===== config.mk =====
export PLATFORM = ihp-sg13g2
export DESIGN_NAME = line_fill_prefetch_buffer
export DESIGN_NICKNAME = d
export VERILOG_FILES = /design/src/rtl/cache_types_pkg.sv /design/src/rtl/line_fill_prefetch_datapath.sv /design/src/rtl/line_fill_prefetch_buffer.sv
export SDC_FILE = /design/constraint.sdc
export NUM_CORES = 1
export LEC_CHECK = 0
export ABC_AREA = 1
export BUFFER_PORTS_ARGS = -buffer_cell sg13g2_buf_4
export CAP_MARGIN = 20
export CELL_PAD_IN_SITES_DETAIL_PLACEMENT = 1
export CELL_PAD_IN_SITES_GLOBAL_PLACEMENT = 1
export CORE_MARGIN = 18
export CORE_UTILIZATION = 40
export DETAILED_ROUTE_END_ITERATION = 10
export PLACE_DENSITY_LB_ADDON = 0.1
export SYNTH_ARGS = -nofsm -noshare
export SYNTH_HDL_FRONTEND = slang
export SYNTH_SLANG_ARGS = --single-unit

===== constraint.sdc =====
create_clock -name clk -period 3.2 [get_ports clk]
set_clock_uncertainty 0.15 [all_clocks]
set_input_delay 0.64 -clock clk [delete_from_list [all_inputs] [get_ports clk]]
set_output_delay 0.64 -clock clk [all_outputs]
set_load 0.01 [all_outputs]

===== src/rtl/cache_types_pkg.sv =====
// Shared cache types for the L2 read-side line fill path.
// Line/address widths, state encoding and line offset size.
package cache_types_pkg;
   localparam int ADDR_WIDTH = 32;
   localparam int LINE_WIDTH = 256;
   localparam int LINE_OFFSET_BITS = 5;

   typedef logic [LINE_WIDTH-1:0] line_t;
   typedef logic [ADDR_WIDTH-1:0] addr_t;

   typedef enum logic [1:0] {
      IDLE     = 2'd0,
      HIT      = 2'd1,
      DEMAND   = 2'd2,
      PREFETCH = 2'd3
   } fill_state_e;
endpackage


===== src/rtl/line_fill_prefetch_datapath.sv =====
// Prefetch buffer storage, tag compare, write snoop and
// next-line adder for the line fill prefetch buffer.
module line_fill_prefetch_datapath
   import cache_types_pkg::*;
#(
   parameter int TAG_WIDTH  = ADDR_WIDTH - LINE_OFFSET_BITS,
   parameter int LINE_WIDTH = cache_types_pkg::LINE_WIDTH
) (
   input  logic                  clk,
   input  logic                  rst_n,
   input  logic                  l2_read,
   input  logic                  l2_write,
   input  logic [TAG_WIDTH-1:0]  l2_tag,
   input  logic                  pf_start,
   input  logic [TAG_WIDTH-1:0]  pf_tag,
   input  logic                  in_prefetch,
   input  logic                  fill,
   input  logic [LINE_WIDTH-1:0] fill_data,
   input  logic [TAG_WIDTH-1:0]  base_tag,
   output logic [TAG_WIDTH-1:0]  next_tag,
   output logic                  wrap,
   output logic                  hit,
   output logic [TAG_WIDTH-1:0]  buf_tag,
   output logic [LINE_WIDTH-1:0] buf_data
);
   logic buf_valid;
   logic drop;
   logic snoop;

   assign snoop = l2_write & (l2_tag == buf_tag);
   // A snoop in the same cycle as a lookup wins
   assign hit = l2_read & buf_valid & (l2_tag == buf_tag) & ~snoop;
   assign next_tag = base_tag + 1'b1;
   assign wrap = &base_tag;

   always_ff @(posedge clk) begin
      if (!rst_n) begin
         buf_valid <= 1'b0;
         drop      <= 1'b0;
         buf_tag   <= '0;
      end else if (pf_start) begin
         buf_valid <= 1'b0;
         buf_tag   <= pf_tag;
         drop      <= l2_write & (l2_tag == pf_tag);
      end else if (fill) begin
         buf_valid <= ~(drop | snoop);
         drop      <= 1'b0;
      end else if (snoop) begin
         buf_valid <= 1'b0;
         drop      <= drop | in_prefetch;
      end
   end

   always_ff @(posedge clk) begin
      if (fill) buf_data <= fill_data;
   end
endmodule


===== src/rtl/line_fill_prefetch_buffer.sv =====
// L2 line fill reader with a single-line next-line prefetch
// buffer; yields pmem to the eviction write buffer.
module line_fill_prefetch_buffer
   import cache_types_pkg::*;
#(
   parameter int ADDR_WIDTH  = cache_types_pkg::ADDR_WIDTH,
   parameter int LINE_WIDTH  = cache_types_pkg::LINE_WIDTH,
   parameter bit PREFETCH_EN = 1'b1
) (
   input  logic                  clk,
   input  logic                  rst_n,
   input  logic                  l2pmem_read,
   input  logic                  l2pmem_write,
   input  logic [ADDR_WIDTH-1:0] l2pmem_address,
   output logic                  l2pmem_resp,
   output logic [LINE_WIDTH-1:0] l2pmem_rdata,
   input  logic                  ewb_busy,
   output logic                  pmem_read,
   output logic [ADDR_WIDTH-1:0] pmem_address,
   input  logic [LINE_WIDTH-1:0] pmem_rdata,
   input  logic                  pmem_resp,
   output logic                  prefetch_hit
);
   localparam int TW = ADDR_WIDTH - LINE_OFFSET_BITS;

   fill_state_e state, state_nx;
   logic [TW-1:0] req_tag, req_tag_nx;
   logic [TW-1:0] l2_tag, buf_tag, base_tag, next_tag;
   logic [LINE_WIDTH-1:0] buf_data;
   logic issued, hit, wrap, pf_go, pf_start;
   logic in_pf, fill, done;
   logic unused_offset;

   assign l2_tag = l2pmem_address[ADDR_WIDTH-1:LINE_OFFSET_BITS];
   assign unused_offset = ^l2pmem_address[LINE_OFFSET_BITS-1:0];

   assign in_pf = (state == PREFETCH);
   assign base_tag = (state == HIT) ? buf_tag : req_tag;
   assign pf_go = PREFETCH_EN & ~wrap;

   // Once issued, a prefetch request ignores ewb_busy
   assign pmem_read = (state == DEMAND)
                    | (in_pf & (issued | ~ewb_busy));
   assign fill = in_pf & pmem_read & pmem_resp;
   assign done = (state == DEMAND) & pmem_resp;
   assign l2pmem_resp = (state == HIT) | done;
   assign prefetch_hit = (state == HIT);
   assign pmem_address = {req_tag, {LINE_OFFSET_BITS{1'b0}}};

   always_comb begin
      l2pmem_rdata = '0;
      unique case (1'b1)
         state == HIT: l2pmem_rdata = buf_data;
         done:         l2pmem_rdata = pmem_rdata;
         default:      l2pmem_rdata = '0;
      endcase
   end

   always_comb begin
      state_nx   = state;
      req_tag_nx = req_tag;
      pf_start   = 1'b0;
      unique case (state)
         IDLE: begin
            if (hit) begin
               state_nx = HIT;
            end else if (l2pmem_read && !ewb_busy) begin
               state_nx   = DEMAND;
               req_tag_nx = l2_tag;
            end
         end
         HIT, DEMAND: begin
            if (state == HIT || pmem_resp) begin
               if (pf_go) begin
                  state_nx   = PREFETCH;
                  req_tag_nx = next_tag;
                  pf_start   = 1'b1;
               end else begin
                  state_nx = IDLE;
               end
            end
         end
         PREFETCH: begin
            if (fill) state_nx = IDLE;
         end
         default: state_nx = IDLE;
      endcase
   end

   always_ff @(posedge clk) begin
      if (!rst_n) begin
         state   <= IDLE;
         req_tag <= '0;
         issued  <= 1'b0;
      end else begin
         state   <= state_nx;
         req_tag <= req_tag_nx;
         issued  <= in_pf & pmem_read & ~pmem_resp;
      end
   end

   line_fill_prefetch_datapath #(
      .TAG_WIDTH (TW),
      .LINE_WIDTH(LINE_WIDTH)
   ) u_dp (
      .clk        (clk),
      .rst_n      (rst_n),
      .l2_read    (l2pmem_read),
      .l2_write   (l2pmem_write),
      .l2_tag     (l2_tag),
      .pf_start   (pf_start),
      .pf_tag     (next_tag),
      .in_prefetch(in_pf),
      .fill       (fill),
      .fill_data  (pmem_rdata),
      .base_tag   (base_tag),
      .next_tag   (next_tag),
      .wrap       (wrap),
      .hit        (hit),
      .buf_tag    (buf_tag),
      .buf_data   (buf_data)
   );
endmodule


* Word-level counts from Yosys, hierarchy flattened
Cells that the tools add are included.
** Storage, ports and cells
- Output and inout bits :: 291
- Word-level logic and storage cells :: 72
- Flip-flop bits (word level) :: 315
** Cells by class
- Bitwise logic cells :: 20
- $add $sub $neg :: 1
- Muxes and demuxes :: 21
- Reductions and logical operators :: 12
- Equal/unequal tests :: 11
** Operator list (count)
- case mux 256 bit (2 select lines) :: 1
- two-way mux 27 bit :: 5
- == test 27 bit :: 2
- case mux 27 bit (2 select lines) :: 1
- adder 27 x 1 -> 27 bit, second input constant :: 1
- AND reduction 27 bit :: 1
- AND 1 bit :: 10
- two-way mux 2 bit :: 5
- two-way mux 1 bit :: 8
- != test 2 bit, second input constant :: 4
- case mux 2 bit (3 select lines) :: 1
- NOT 1 bit :: 5
- OR 1 bit :: 5
- AND reduction 5 bit :: 1
- == test 2 bit, second input constant :: 2
- nonzero test 2 bit :: 2
- OR reduction 2 bit :: 2
- != test 3 bit, second input constant :: 1
- AND reduction 3 bit :: 1
- nonzero test 3 bit :: 1
- == test 2 x 1 -> 1 bit, second input constant :: 1
- logical NOT 2 bit :: 1
- != test 2 x 1 -> 1 bit, second input constant :: 1
- logical AND 1 bit :: 1
- other kinds (2) :: 2

* Longest topological paths before layout
Gate-level depths: netlist of run 1.
- Depth after elaboration :: 8
- Mapped depth :: 31
- Gate-level depth less buffers :: 27

* Cells and area by module
Synthesis of run 1 repeated with hierarchy kept, for this count alone.
** Second synthesis, totals
- Cell total of the unflattened synthesis :: 2034
- Area, all modules :: 31782.3 um2
** Modules (own cells, without submodules)
- line_fill_prefetch_datapath :: instances 1, area an instance 21463.8 um2, cells an instance 862
- line_fill_prefetch_buffer :: instances 1, area an instance 10318.5 um2, cells an instance 1172

* Worst setup path before layout of run 1
OpenSTA, ideal clock, no wires.
- Path kind :: register -> register
- From :: reg state[1]
- To :: reg req_tag[2]
- Buffers on the path :: 6
- Required time :: 2.926 ns
- Slack :: 0.418 ns
- Stages on the path, launching flop included :: 27
- Data arrival time :: 2.508 ns
- Path through :: dfrbpq_1 > buf_8 > inv_8 > nand2_2 > buf_8 > nand2_2 > nand2_2 > nand3_1 > nor3_2 > nand4_1 > nor3_2 > nand4_1 > nor3_2 > nand4_1 > nor3_2 > nand3_1 > buf_4 > nor2b_2 > buf_8 > nand4_1 > buf_4 > nand2b_1 > nand2_2 > inv_8 > buf_16 > o21ai_1 > a21oi_1
** Between the ends
- Word-level cells in the longest chain between the ends :: 6
** RTL lines
- start: declaration :: line line_fill_prefetch_buffer.sv:26 : fill_state_e state, state_nx;
- start signal: assignment :: line line_fill_prefetch_buffer.sv:96 : state <= state_nx;
- == test 2 x 1 -> 1 bit :: line line_fill_prefetch_buffer.sv:38, line_fill_prefetch_buffer.sv:63, line_fill_prefetch_buffer.sv:73
- two-way mux 27 bit :: line line_fill_prefetch_buffer.sv:38 : assign base_tag = (state == HIT) ? buf_tag : req_tag;
- adder 27 x 1 -> 27 bit :: line line_fill_prefetch_datapath.sv:33 : assign next_tag = base_tag + 1'b1;
- two-way mux 27 bit :: line line_fill_prefetch_buffer.sv:74 : if (pf_go) begin
- two-way mux 27 bit :: line line_fill_prefetch_buffer.sv:73 : if (state == HIT || pmem_resp) begin
- case mux 27 bit (2 select lines) :: line line_fill_prefetch_buffer.sv:63 : unique case (state)
- end signal: assignment :: line line_fill_prefetch_buffer.sv:97 : req_tag <= req_tag_nx;
- end: declaration :: line line_fill_prefetch_buffer.sv:27 : logic [TW-1:0] req_tag, req_tag_nx;
Several ways; a longest one is shown, not always the timed one. The select of a mux whose other input is x is not followed.
A chain may end at the register's enable or synchronous reset.

* Final worst setup path of run 1
- From :: reg state[1]
- To :: reg state[0]
** Between the ends
- Word-level cells in the longest chain between the ends :: 7
** RTL lines
- parallel branches: the longest is 7 deep, another holds two-way mux 27 bit
Parallel ways; which one is timed is not known. The select of a mux whose other input is x is not followed.

==> results by group, run 1 <==
Clock network
  • Root Driver: buf_16
  • Clk sinks: 315
  • Worst-skew pair later-pin latency: 0.27 ns
  • CTS Buf Count: between 40 and 50
  • H-tree depth: 3
  • Cts hold-fix bufs: 0
  • TritonCTS clock tree: done
  • Clock-pin slew on the worst setup and hold paths: roughly 0.030 ns
  • Worst-case clock buffer depth: 3

Run
  • Max-cap violations: 0

Finish
  • Final nets: 3624
  • Filler Cells Inserted: 5466
  • # diodes: 0
  • Area Overhead vs Synth: 43.92%
  • Core Util, Final: 58.46%
  • Post-route cell area: approximately 0.045 mm2
  • Layout cell share with drive strength beyond 1: 20.46%

Critical path
  • CP Max Fanout: 7
  • Reg2reg setup slack: 0.10 ns
  • Required @ worst endpoint: 3.19 ns
  • Worst path arrival time: 3.09 ns
  • FF-to-FF End: state[0]$_SDFFE_PN0P_
  • Worst Setup End Kind: flip-flop
  • Crit path top cell by count: buf_1
  • Slowest stage delay, CP: 0.22 ns
  • CP Cell Sequence: inv_8, nand2_2, buf_2, buf_1, o21ai_1, nor3_2, nand4_1, nor3_2, nand4_1, nor3_2, nand4_1, nor3_2, nand3_1, nor2b_2, nand4_1, buf_2, buf_1, buf_1, buf_1, buf_1, buf_1, buf_2, nand2_2, a221oi_1
  • Setup CP Type: reg -> reg
  • Startpoint types: flip-flop
  • CP max stage cell: dfrbpq_2
  • Worst R2R Start: state[1]$_SDFFE_PN0P_
  • R2r worst-path depth: 24

Floorplanning
  • Core Area: 0.07709 mm2
  • Cell Rows: 73
  • Tap Cells: 0
  • DIE AREA: 0.09972 mm2
  • Die Y: 315.8 um
  • IO Pins: a little under 600
  • Initial Utilization: 40.62%
  • Die width: between 300 and 400 um

Yosys
  • Syn avg cell area: 13.75 um2
  • Post-synth top area cell: dfrbpq_1
  • Syn Std Cell Area: 0.03131 mm2
  • Post-Synthesis Cells: 2278
  • #FFs+latches synth: about 320
  • Commonest cells in the synthesized netlist: 341 x nand2_1, 340 x a21oi_1, 336 x o21ai_1
  • Synth cell types: 30
  • Synth warnings: 1
  • Dominant cells by area after synthesis: dfrbpq_1 49%, a21oi_1 9.9%, o21ai_1 9.7%, nand2_1 7.9%, nor2_1 7.0%
  • Top cell type's share of synthesized area: 49.28%
  • Main synth FF type: dfrbpq_1
  • Cell with the most instances after synthesis: nand2_1
  • Seq/Total Area, Yosys: 49.28%

Timing
  • Period Utilization, post-route: between 90% and 100%
  • Tmin final: 3.096 ns
  • Headroom to the max-slew limit: 82.50%
  • RSZ-0062 raised after global routing: true
  • # setup viols final: 0
  • Final Hold Viols: 0
  • Final setup TNS: 0 ns
  • Max-fanout violation count: 0
  • Fmax: 323.0 MHz
  • Actual slew at the worst max-slew pin: 0.4388 ns
  • Final Max Tran Viols: 0
  • Fin worst setup slack: 0.1037 ns

Global route
  • Vias in the first global route: 18.49k
  • Largest net degree at the start of global routing: 9
  • Global-route wire length before repair: ~130 mm
  • Tot GR Track Use: 11.59%
  • Total grt overflow: 0
  • Initial antenna violation count: 0

Drt
  • Via density: 5.280
  • 1st-pass router iterations: 4
  • Antenna Violating Nets Remaining: 0
  • Routed Wire Length: just over 90 mm
  • Wirelength per Cell: between 20 and 30 um
  • Drc violations: 0
  • Iter 0 DRT Violations: 768
  • DR vias: 17.58k

Status
  • Status: finished, final reports clean

Pwr
  • Total power per unit cell area: around 390 mW/mm2
  • Peak supply drop: 0.01460 V
  • Leak: 1975 nW

Place
  • Post-detail-place hpwl: 77.27 mm
  • GP Congestion: 0.5479
  • Placed cell area: 0.04234 mm2
  • IO Port Bufs: 574
  • Post-place setup slack: 0.06310 ns

Worst hold path
  • HP Class: reg -> reg
  • Hold EP: u_dp.buf_data[211]$_DFFE_PP_
  • Hold Crit Depth: 2
  • Hold Path Origin: u_dp.buf_data[211]$_DFFE_PP_
state kept, by name (all words and copies together) (netlist names):
name	flops
state	2
issued	1
req_tag	27
u_dp.buf_data	256
u_dp.drop	1
u_dp.buf_valid	1
u_dp.buf_tag	27
what timing repair did:
| action | CTS | global route |
|---|---|---|
| endpoints found under the hold margin | 0 | 0 |
| setup buffers | 0 | 32 |
| setup endpoints to repair | 0 | 53 |
| gates resized for setup | 0 | 35 |
metal layers:
layer / GRT usage, % / share of wire, % / routed length (um)
Metal5: 0 / 0.058 / 53
Metal4: 0.3685 / 2.4 / 2167
Metal3: 17.79 / 43 / 39110
Metal2: 29.36 / 55 / 50390
worst max-delay path, delay by kind of cell (launching register included):
kind | cells | cell delay (ns)
AND/OR/NAND/NOR | 12 | 1.63
buffers and inverters | 10 | 0.75
flip-flops | 1 | 0.22
AO/OA/AOI/OAI | 2 | 0.20
placed cells by master (no fill, tap or decap):
cell type,n
a21oi_1,340
a221oi_1,1
buf_1,238
buf_16,54
buf_2,17
buf_4,580
buf_8,4
dfrbpq_1,313
dfrbpq_2,2
inv_1,322
inv_2,1
inv_4,1
inv_8,2
mux2_1,1
nand2_1,336
nand2_2,9
nand2b_1,26
nand3_1,26
nand3b_1,1
nand4_1,11
nor2_1,301
nor2_2,1
nor2b_1,9
nor2b_2,1
nor3_1,6
nor3_2,9
nor4_1,7
o21ai_1,336
tiehi,315
tielo,5
xnor2_1,23
xor2_1,31
logic make-up (layout without fill, tap and decap cells):
| family | count (synthesis) | in the layout | share of synthesized area [%] |
|---|---|---|---|
| xor+xnor | 54 | 54 | 2.503 |
| simple gates | 743 | 743 | 18.09 |
| mux | 1 | 1 | 0.05794 |
| buf+inv | 486 | 1219 | 10.39 |
| compound gates | 677 | 677 | 19.63 |
| other cells | 2 | 320 | 0.04636 |
| flops | 315 | 315 | 49.28 |
through the flow:
| stage | power, mW | hold WS (ns) | instances |
|---|---|---|---|
| floorplan | 11.34 | 0.1315 | 2596 |
| CTS | 17.60 | 0.1534 | 3297 |
| global placement | 13.80 | 0.1408 | 3247 |
| finish | 17.69 | 0.1522 | 3329 |
| detailed placement | 14.06 | 0.1439 | 3247 |
| global route | 18.62 | 0.1634 | 3329 |
worst max path at each step:
stage,from,end,slack [ns],cells after the start
floorplan,state[1]$_SDFFE_PN0P_,req_tag[2]$_SDFFE_PN0P_,0.42,26
global placement,state[1]$_SDFFE_PN0P_,u_dp.drop$_SDFFE_PN0P_,0.12,24
detailed placement,state[1]$_SDFFE_PN0P_,u_dp.drop$_SDFFE_PN0P_,0.06,23
CTS,state[0]$_SDFFE_PN0P_,l2pmem_rdata[31],0.02,11
global route,state[1]$_SDFFE_PN0P_,state[0]$_SDFFE_PN0P_,-0.12,24
finish,state[1]$_SDFFE_PN0P_,state[0]$_SDFFE_PN0P_,0.10,24
where the power goes:
part | switching [mW] | total, mW | internal (mW)
clock | 1.21 | 3.48 | 2.27
sequential | 0.693 | 8.58 | 7.89
combinational | 3.06 | 5.63 | 2.57
final cells by class:
type / instances / area, um2 / share of cell area, %
flip-flops and latches: 315 / 15440 / 34.25
clock buffers: 50 / 2268 / 5.033
inverters: 326 / 1807 / 4.010
multi-input cells: 1475 / 12660 / 28.09
tie cells: 320 / 2322 / 5.153
repair buffers: 843 / 10580 / 23.47
Note: power is estimated with default switching activity, not from simulation.
==> inputs of run 2 (changes only) <==
Settings changed: CORE_UTILIZATION 40 to 43, CTS_BUF_LIST set to sg13g2_buf_8 sg13g2_buf_16, CTS_CLUSTER_SIZE set to 7.
Clock period 3.2 ns to 3.6 ns, I/O delays scaled along.
==> results by group, run 2 (synthesis results as in run 1) <==
Finish
  • Final Non-Filler Cells: 3302 (-0.81%)
  • # diodes: 0 (unchanged)
  • Most frequent cells in the layout: 575 x buf_4, 340 x nand2_1, 340 x a21oi_1, 336 x o21ai_1, 322 x inv_1
  • Layout cell share with drive strength beyond 1: 20.08% (-0.38 points)
  • Top Registers: u_dp.buf_data x256, req_tag x27, u_dp.buf_tag x27
  • Commonest non-fill, non-tap cell in the layout: buf_4
  • Largest Register: u_dp.buf_data
  • Filler Cells Inserted: 5075 (-7.2%)
  • Final nets: 3595 (-0.80%)
  • Area Overhead vs Synth: 42.81%
  • Max reg flops: 256 (unchanged)

Floorplanning
  • Die width: 305.9 um (-3.1%)
  • IO Pins: 585 (unchanged)
  • Core Area: 0.07227 mm2 (-6.2%)
  • Initial Utilization: 43.33% (+2.7 points)
  • Tap Cells: 0 (unchanged)
  • Cell Rows: 71 (-2.7%)
  • Die Y: 305.9 um (-3.1%)
  • DIE AREA: 0.09355 mm2 (-6.2%)

Timing
  • Headroom to the max-slew limit: 83.82% (+1.3 points)
  • Tmin final: 3.435 ns (+0.3385 ns)
  • Max-fanout violation count: 0 (unchanged)
  • Final Max Tran Viols: 0 (unchanged)
  • Actual slew at the worst max-slew pin: 0.4057 ns (-0.03306 ns)
  • # setup viols final: 0 (unchanged)
  • Final Hold Viols: 0 (unchanged)
  • Fin worst setup slack: 0.1652 ns (+0.06154 ns)
  • Period Utilization, post-route: 95.41% (-1.3 points)
  • Fmax: 291.1 MHz (-9.9%)

Global route
  • Most Crowded Layer GR: Metal2
  • GR Util Metal2: 32.86% (+3.5 points)
  • Tot GR Track Use: 12.66% (+1.1 points)
  • Vias in the first global route: 18.69k (+1.1%)
  • Total grt overflow: 0 (unchanged)
  • Routing usage on Metal4: 0.4566% (+0.088 points)
  • Metal3 usage: 18.84% (+1.0 points)
  • Largest net degree at the start of global routing: 9 (unchanged)
  • Initial antenna violation count: 0 (unchanged)
  • Global-route wire length before repair: 138.5 mm (+3.2%)

Clock network
  • Root Driver: buf_8
  • Worst-skew pair later-pin latency: 0.33 ns (+0.06 ns)
  • H-tree depth: 3 (unchanged)
  • CTS Buf Count: 54 (+10%)
  • Clk sinks: 315 (unchanged)
  • Worst-case clock buffer depth: 3 (unchanged)
  • Clock-pin slew on the worst setup and hold paths: 0.03 ns (about the same)
  • Cts hold-fix bufs: 0 (unchanged)
  • TritonCTS clock tree: done

Pwr
  • Leak: 1685 nW (-15%)
  • Psw: 4.469 mW (-9.9%)
  • Sequential Power Share: 48.6% (about the same)
  • Total power per unit cell area: 352.1 mW/mm2 (-10%)
  • Peak supply drop: 0.01314 V (-10%)
  • Clock power share: 20.4% (+0.7 points)
  • Switch share: 28.38% (+0.35 points)
  • Logic gate share of total power: 31.1% (-0.7 points)
  • Int Pwr: 11.27 mW (-11%)

Critical path
  • CP Max Fanout: 8 (+1)
  • Startpoint types: flip-flop
  • Worst path arrival time: 3.49 ns (+0.40 ns)
  • Slowest stage delay, CP: 0.23 ns (about the same)
  • CP max stage cell: dfrbpq_2
  • Setup CP Type: reg -> reg
  • Required @ worst endpoint: 3.65 ns (+0.46 ns)
  • Worst Setup End Kind: flip-flop

Drt
  • Drc violations: 0 (unchanged)
  • DR vias: 17.90k (+1.8%)
  • Iter 0 DRT Violations: 1010 (+32%)
  • Antenna Violating Nets Remaining: 0 (unchanged)
  • Via density: 5.422 (+2.7%)
  • 1st-pass router iterations: 5 (+1)
  • Routed Wire Length: 92.61 mm (+0.97%)
  • Wirelength per Cell: 28.05 um (+1.8%)

Place
  • Placed insts: 3231 (-0.49%)
  • GP Congestion: 0.5626 (+2.7%)
  • IO Port Bufs: 574 (unchanged)
  • Post-place setup slack: 0.1397 ns (+0.07664 ns)
  • Post-detail-place hpwl: 77.05 mm (-0.29%)

Run
  • Max-cap violations: 0 (unchanged)

Worst hold path
  • HP Class: reg -> reg

Status
  • Status: finished, final reports clean
[run 2: per-stage QoR]
stage          cell area, um2  utilization (%)  hold slack, ns  setup TNS (ns)  total power, mW
2_1_floorplan           33620                -          0.1315               0            10.08
3_3_place_gp            42200            58.39          0.1404               0            12.22
3_5_place_dp            42200            58.39          0.1440               0            12.50
4_1_cts                 44590            61.70          0.1535               0            15.79
5_1_grt                 44720            61.88          0.1677          -1.494            16.56
6_report                44720            61.88          0.1542               0            15.74
[run 2: what timing repair did]
item,4_1_cts,5_1_grt
resized for setup,0,4
endpoints found under the setup margin,0,68
setup buffers,0,14
[run 2: final cells by class]
class | count | area, um2 | area share [%]
clock buffers | 57 | 2390 | 5.343
tie cells | 320 | 2322 | 5.193
repair buffers | 809 | 10140 | 22.67
flip-flops and latches | 315 | 15430 | 34.51
multi-input cells | 1475 | 12630 | 28.24
inverters | 326 | 1807 | 4.041
[run 2: final timing paths]
kind | start | depth (start not counted) | endpoint | slack (ns)
max | state[1]$_SDFFE_PN0P_ | 25 | req_tag[14]$_SDFFE_PN0P_ | 0.17
min | u_dp.buf_data[10]$_DFFE_PP_ | 2 | u_dp.buf_data[10]$_DFFE_PP_ | 0.15
max reg2reg | state[1]$_SDFFE_PN0P_ | 25 | req_tag[14]$_SDFFE_PN0P_ | 0.17
min reg2reg | u_dp.buf_data[10]$_DFFE_PP_ | 2 | u_dp.buf_data[10]$_DFFE_PP_ | 0.15
[run 2: layer usage]
layer / vias up / wire (um)
Metal5: - / 0
Metal1: 9220 / -
Metal4: 0 / 3084
Metal3: 335 / 38640
Metal2: 8347 / 50890
[run 2: critical path: cells and delay by family (launching register included)]
| kind | cells | cell delay (ns) |
|---|---|---|
| AOI/OAI and AO/OA | 3 | 0.22 |
| and+or+nand+nor | 13 | 1.72 |
| DFF | 1 | 0.23 |
| buffers and inverters | 9 | 1.00 |
[run 2: power by group through the flow]
stage	Sequential [mW]	Clock (mW)	Combinational (mW)
floorplan	7.47	0	2.61
global placement	7.59	0	4.63
detailed placement	7.67	0	4.83
CTS	7.65	3.24	4.90
global route	7.77	3.36	5.42
finish	7.64	3.21	4.89
==> inputs of run 3 (changes only) <==
Settings changed: CORE_ASPECT_RATIO set to 1.4.
==> results by group, run 3 (synthesis results as in run 1) <==
Timing
  • Final Hold Viols: 0 (unchanged)
  • Period Utilization, post-route: 92.26% (-3.2 points)
  • Final Max Tran Viols: 0 (unchanged)
  • # setup viols final: 0 (unchanged)
  • Actual slew at the worst max-slew pin: 0.4898 ns (+0.08404 ns)
  • Final setup TNS: 0 ns (unchanged)
  • Max-fanout violation count: 0 (unchanged)
  • Tmin final: 3.321 ns (-0.1135 ns)
  • RSZ-0062 raised after global routing: false
  • Headroom to the max-slew limit: 80.47% (-3.4 points)
  • Fin worst setup slack: 0.2787 ns (+0.1135 ns)
  • Fmax: 301.1 MHz (+3.4%)

Finish
  • Most frequent cells in the layout: 575 x buf_4, 341 x nand2_1, 340 x a21oi_1, 336 x o21ai_1, 322 x inv_1
  • Area Overhead vs Synth: 42.94% (about the same)
  • Largest Register: u_dp.buf_data
  • Max reg flops: 256 (unchanged)
  • Post-route cell area: 0.04476 mm2 (about the same)
  • # diodes: 0 (unchanged)
  • Final nets: 3583 (-0.33%)
  • Top Registers: u_dp.buf_data x256, req_tag x27, u_dp.buf_tag x27
  • Commonest non-fill, non-tap cell in the layout: buf_4
  • Layout cell share with drive strength beyond 1: 20.09% (about the same)

Drt
  • Antenna Violating Nets Remaining: 0 (unchanged)
  • Routed Wire Length: 92.16 mm (-0.49%)
  • Drc violations: 0 (unchanged)
  • Via density: 5.244 (-3.3%)
  • Iter 0 DRT Violations: 732 (-28%)
  • 1st-pass router iterations: 5 (unchanged)
  • Wirelength per Cell: 28.01 um (-0.13%)
  • DR vias: 17.25k (-3.6%)

Floorplanning
  • Die Y: 355.3 um (+16%)
  • Core Area: 0.07224 mm2 (about the same)
  • Cell Rows: 84 (+18%)
  • Tap Cells: 0 (unchanged)
  • Die width: 264.1 um (-14%)
  • Initial Utilization: 43.34% (about the same)
  • DIE AREA: 0.09382 mm2 (+0.29%)
  • IO Pins: 585 (unchanged)

Clock network
  • H-tree depth: 3 (unchanged)
  • Worst-case clock buffer depth: 3 (unchanged)
  • Clock-pin slew on the worst setup and hold paths: 0.02 ns (about the same)
  • Worst-skew pair later-pin latency: 0.28 ns (-0.05 ns)
  • Root Driver: buf_16
  • TritonCTS clock tree: done
  • Clk sinks: 315 (unchanged)
  • CTS Buf Count: 54 (unchanged)

Pwr
  • Sequential Power Share: 48.0% (-0.6 points)
  • Clock power share: 21.5% (+1.1 points)
  • Psw: 4.483 mW (+0.31%)
  • Logic gate share of total power: 30.6% (-0.5 points)
  • Total power per unit cell area: 356.1 mW/mm2 (+1.2%)
  • Peak supply drop: 0.006944 V (-47%)
  • Int Pwr: 11.46 mW (+1.6%)
  • Switch share: 28.12% (-0.26 points)
  • Leak: 1676 nW (-0.50%)

Global route
  • Tot GR Track Use: 12.53% (-0.14 points)
  • Vias in the first global route: 18.47k (-1.2%)
  • Global-route wire length before repair: 136.5 mm (-1.5%)
  • Largest net degree at the start of global routing: 9 (unchanged)
  • Total grt overflow: 0 (unchanged)
  • Initial antenna violation count: 0 (unchanged)

Critical path
  • Setup CP Type: reg -> reg
  • Slowest stage delay, CP: 0.28 ns (+0.05 ns)
  • Startpoint types: flip-flop
  • CP Cell Sequence: inv_8, nand2_2, nand2_2, nand2_2, nand3_1, nor3_2, nand4_1, nor3_2, nand4_1, nor3_2, nand4_1, buf_2, nor3_2, nand3_1, nor2b_2, nand4_1, buf_1, nand2_1, buf_4, inv_4, buf_1, o21ai_1, a21oi_1
  • Worst path arrival time: 3.32 ns (-0.17 ns)
  • Worst Path Buf+Inv: 6 (-3)
  • CP max stage cell: dfrbpq_1
  • Reg2reg setup slack: 0.28 ns (+0.11 ns)
  • Worst Setup End Kind: flip-flop
  • CP Max Fanout: 8 (unchanged)
  • Required @ worst endpoint: 3.60 ns (-0.05 ns)
  • Top Family by Delay on Critical Path: simple AND/OR/NAND/NOR gates

Place
  • GP Congestion: 0.5921 (+5.2%)
  • IO Port Bufs: 574 (unchanged)
  • Post-place setup slack: 0.2768 ns (+0.1371 ns)
  • Post-detail-place hpwl: 77.46 mm (+0.54%)
  • Placed cell area: 0.04213 mm2 (-0.16%)

Run
  • Max-cap violations: 0 (unchanged)

Status
  • Status: finished, final reports clean

Worst hold path
  • HP Class: reg -> reg
==> run 3: cell count changes in the layout (fill, tap and decap cells not counted), sizes merged <==
cell,delta
buf,-12
==> run 3: final timing paths <==
kind | startpoint | end | cells after the start
worst max-delay path | state[1]$_SDFFE_PN0P_ | u_dp.buf_tag[5]$_SDFFE_PN0P_ | 23
worst min-delay path | u_dp.buf_data[68]$_DFFE_PP_ | u_dp.buf_data[68]$_DFFE_PP_ | 2
worst max register to register | state[1]$_SDFFE_PN0P_ | u_dp.buf_tag[5]$_SDFFE_PN0P_ | 23
worst min register to register | u_dp.buf_data[68]$_DFFE_PP_ | u_dp.buf_data[68]$_DFFE_PP_ | 2
==> run 3: cell type report <==
class | count | area, um2
Fill cell | 5137 | 27480
Sequential cell | 315 | 15430
Multi-Input combinational cell | 1475 | 12620
Timing Repair Buffer | 797 | 9996
Clock buffer | 57 | 2586
Tie cell | 320 | 2322
Inverter | 326 | 1807
==> run 3: through the flow <==
stage	util [%]	std cells	power (mW)	hold WS [ns]
final	61.96	3290	15.94	0.1500
after global routing	61.96	3290	16.74	0.1630
after CTS	61.90	3286	15.99	0.1529
after detailed placement	58.32	3229	12.50	0.1439
after global placement	58.32	3229	12.23	0.1403
after floorplan	-	2596	10.08	0.1315
==> run 3: power by group through the flow <==
stage | clock network [mW] | registers [mW] | logic (mW)
detailed placement | 0 | 7.66 | 4.83
global route | 3.59 | 7.76 | 5.38
global placement | 0 | 7.59 | 4.64
CTS | 3.46 | 7.65 | 4.89
floorplan | 0 | 7.47 | 2.61
finish | 3.42 | 7.64 | 4.87
==> run 3: timing repair <==
| action | CTS | global route |
|---|---|---|
| gates resized for setup | 0 | 3 |
| setup buffers | 0 | 4 |
| hold buffers | 0 | 0 |
| setup endpoints to repair | 0 | 58 |
==> run 3: layer usage <==
layer,global-route usage [%],routed length (um),up-vias
Metal2,28.75,46360,7850
Metal5,0,72,-
Metal4,0.05892,1049,8
Metal3,21.86,44680,203
Metal1,-,-,9193
==> run 3: tightest hold or removal path, stage by stage (launching register included) <==
cell and delay, ns:
dfrbpq_1 0.17, nor2_1 0.06, a21oi_1 0.03
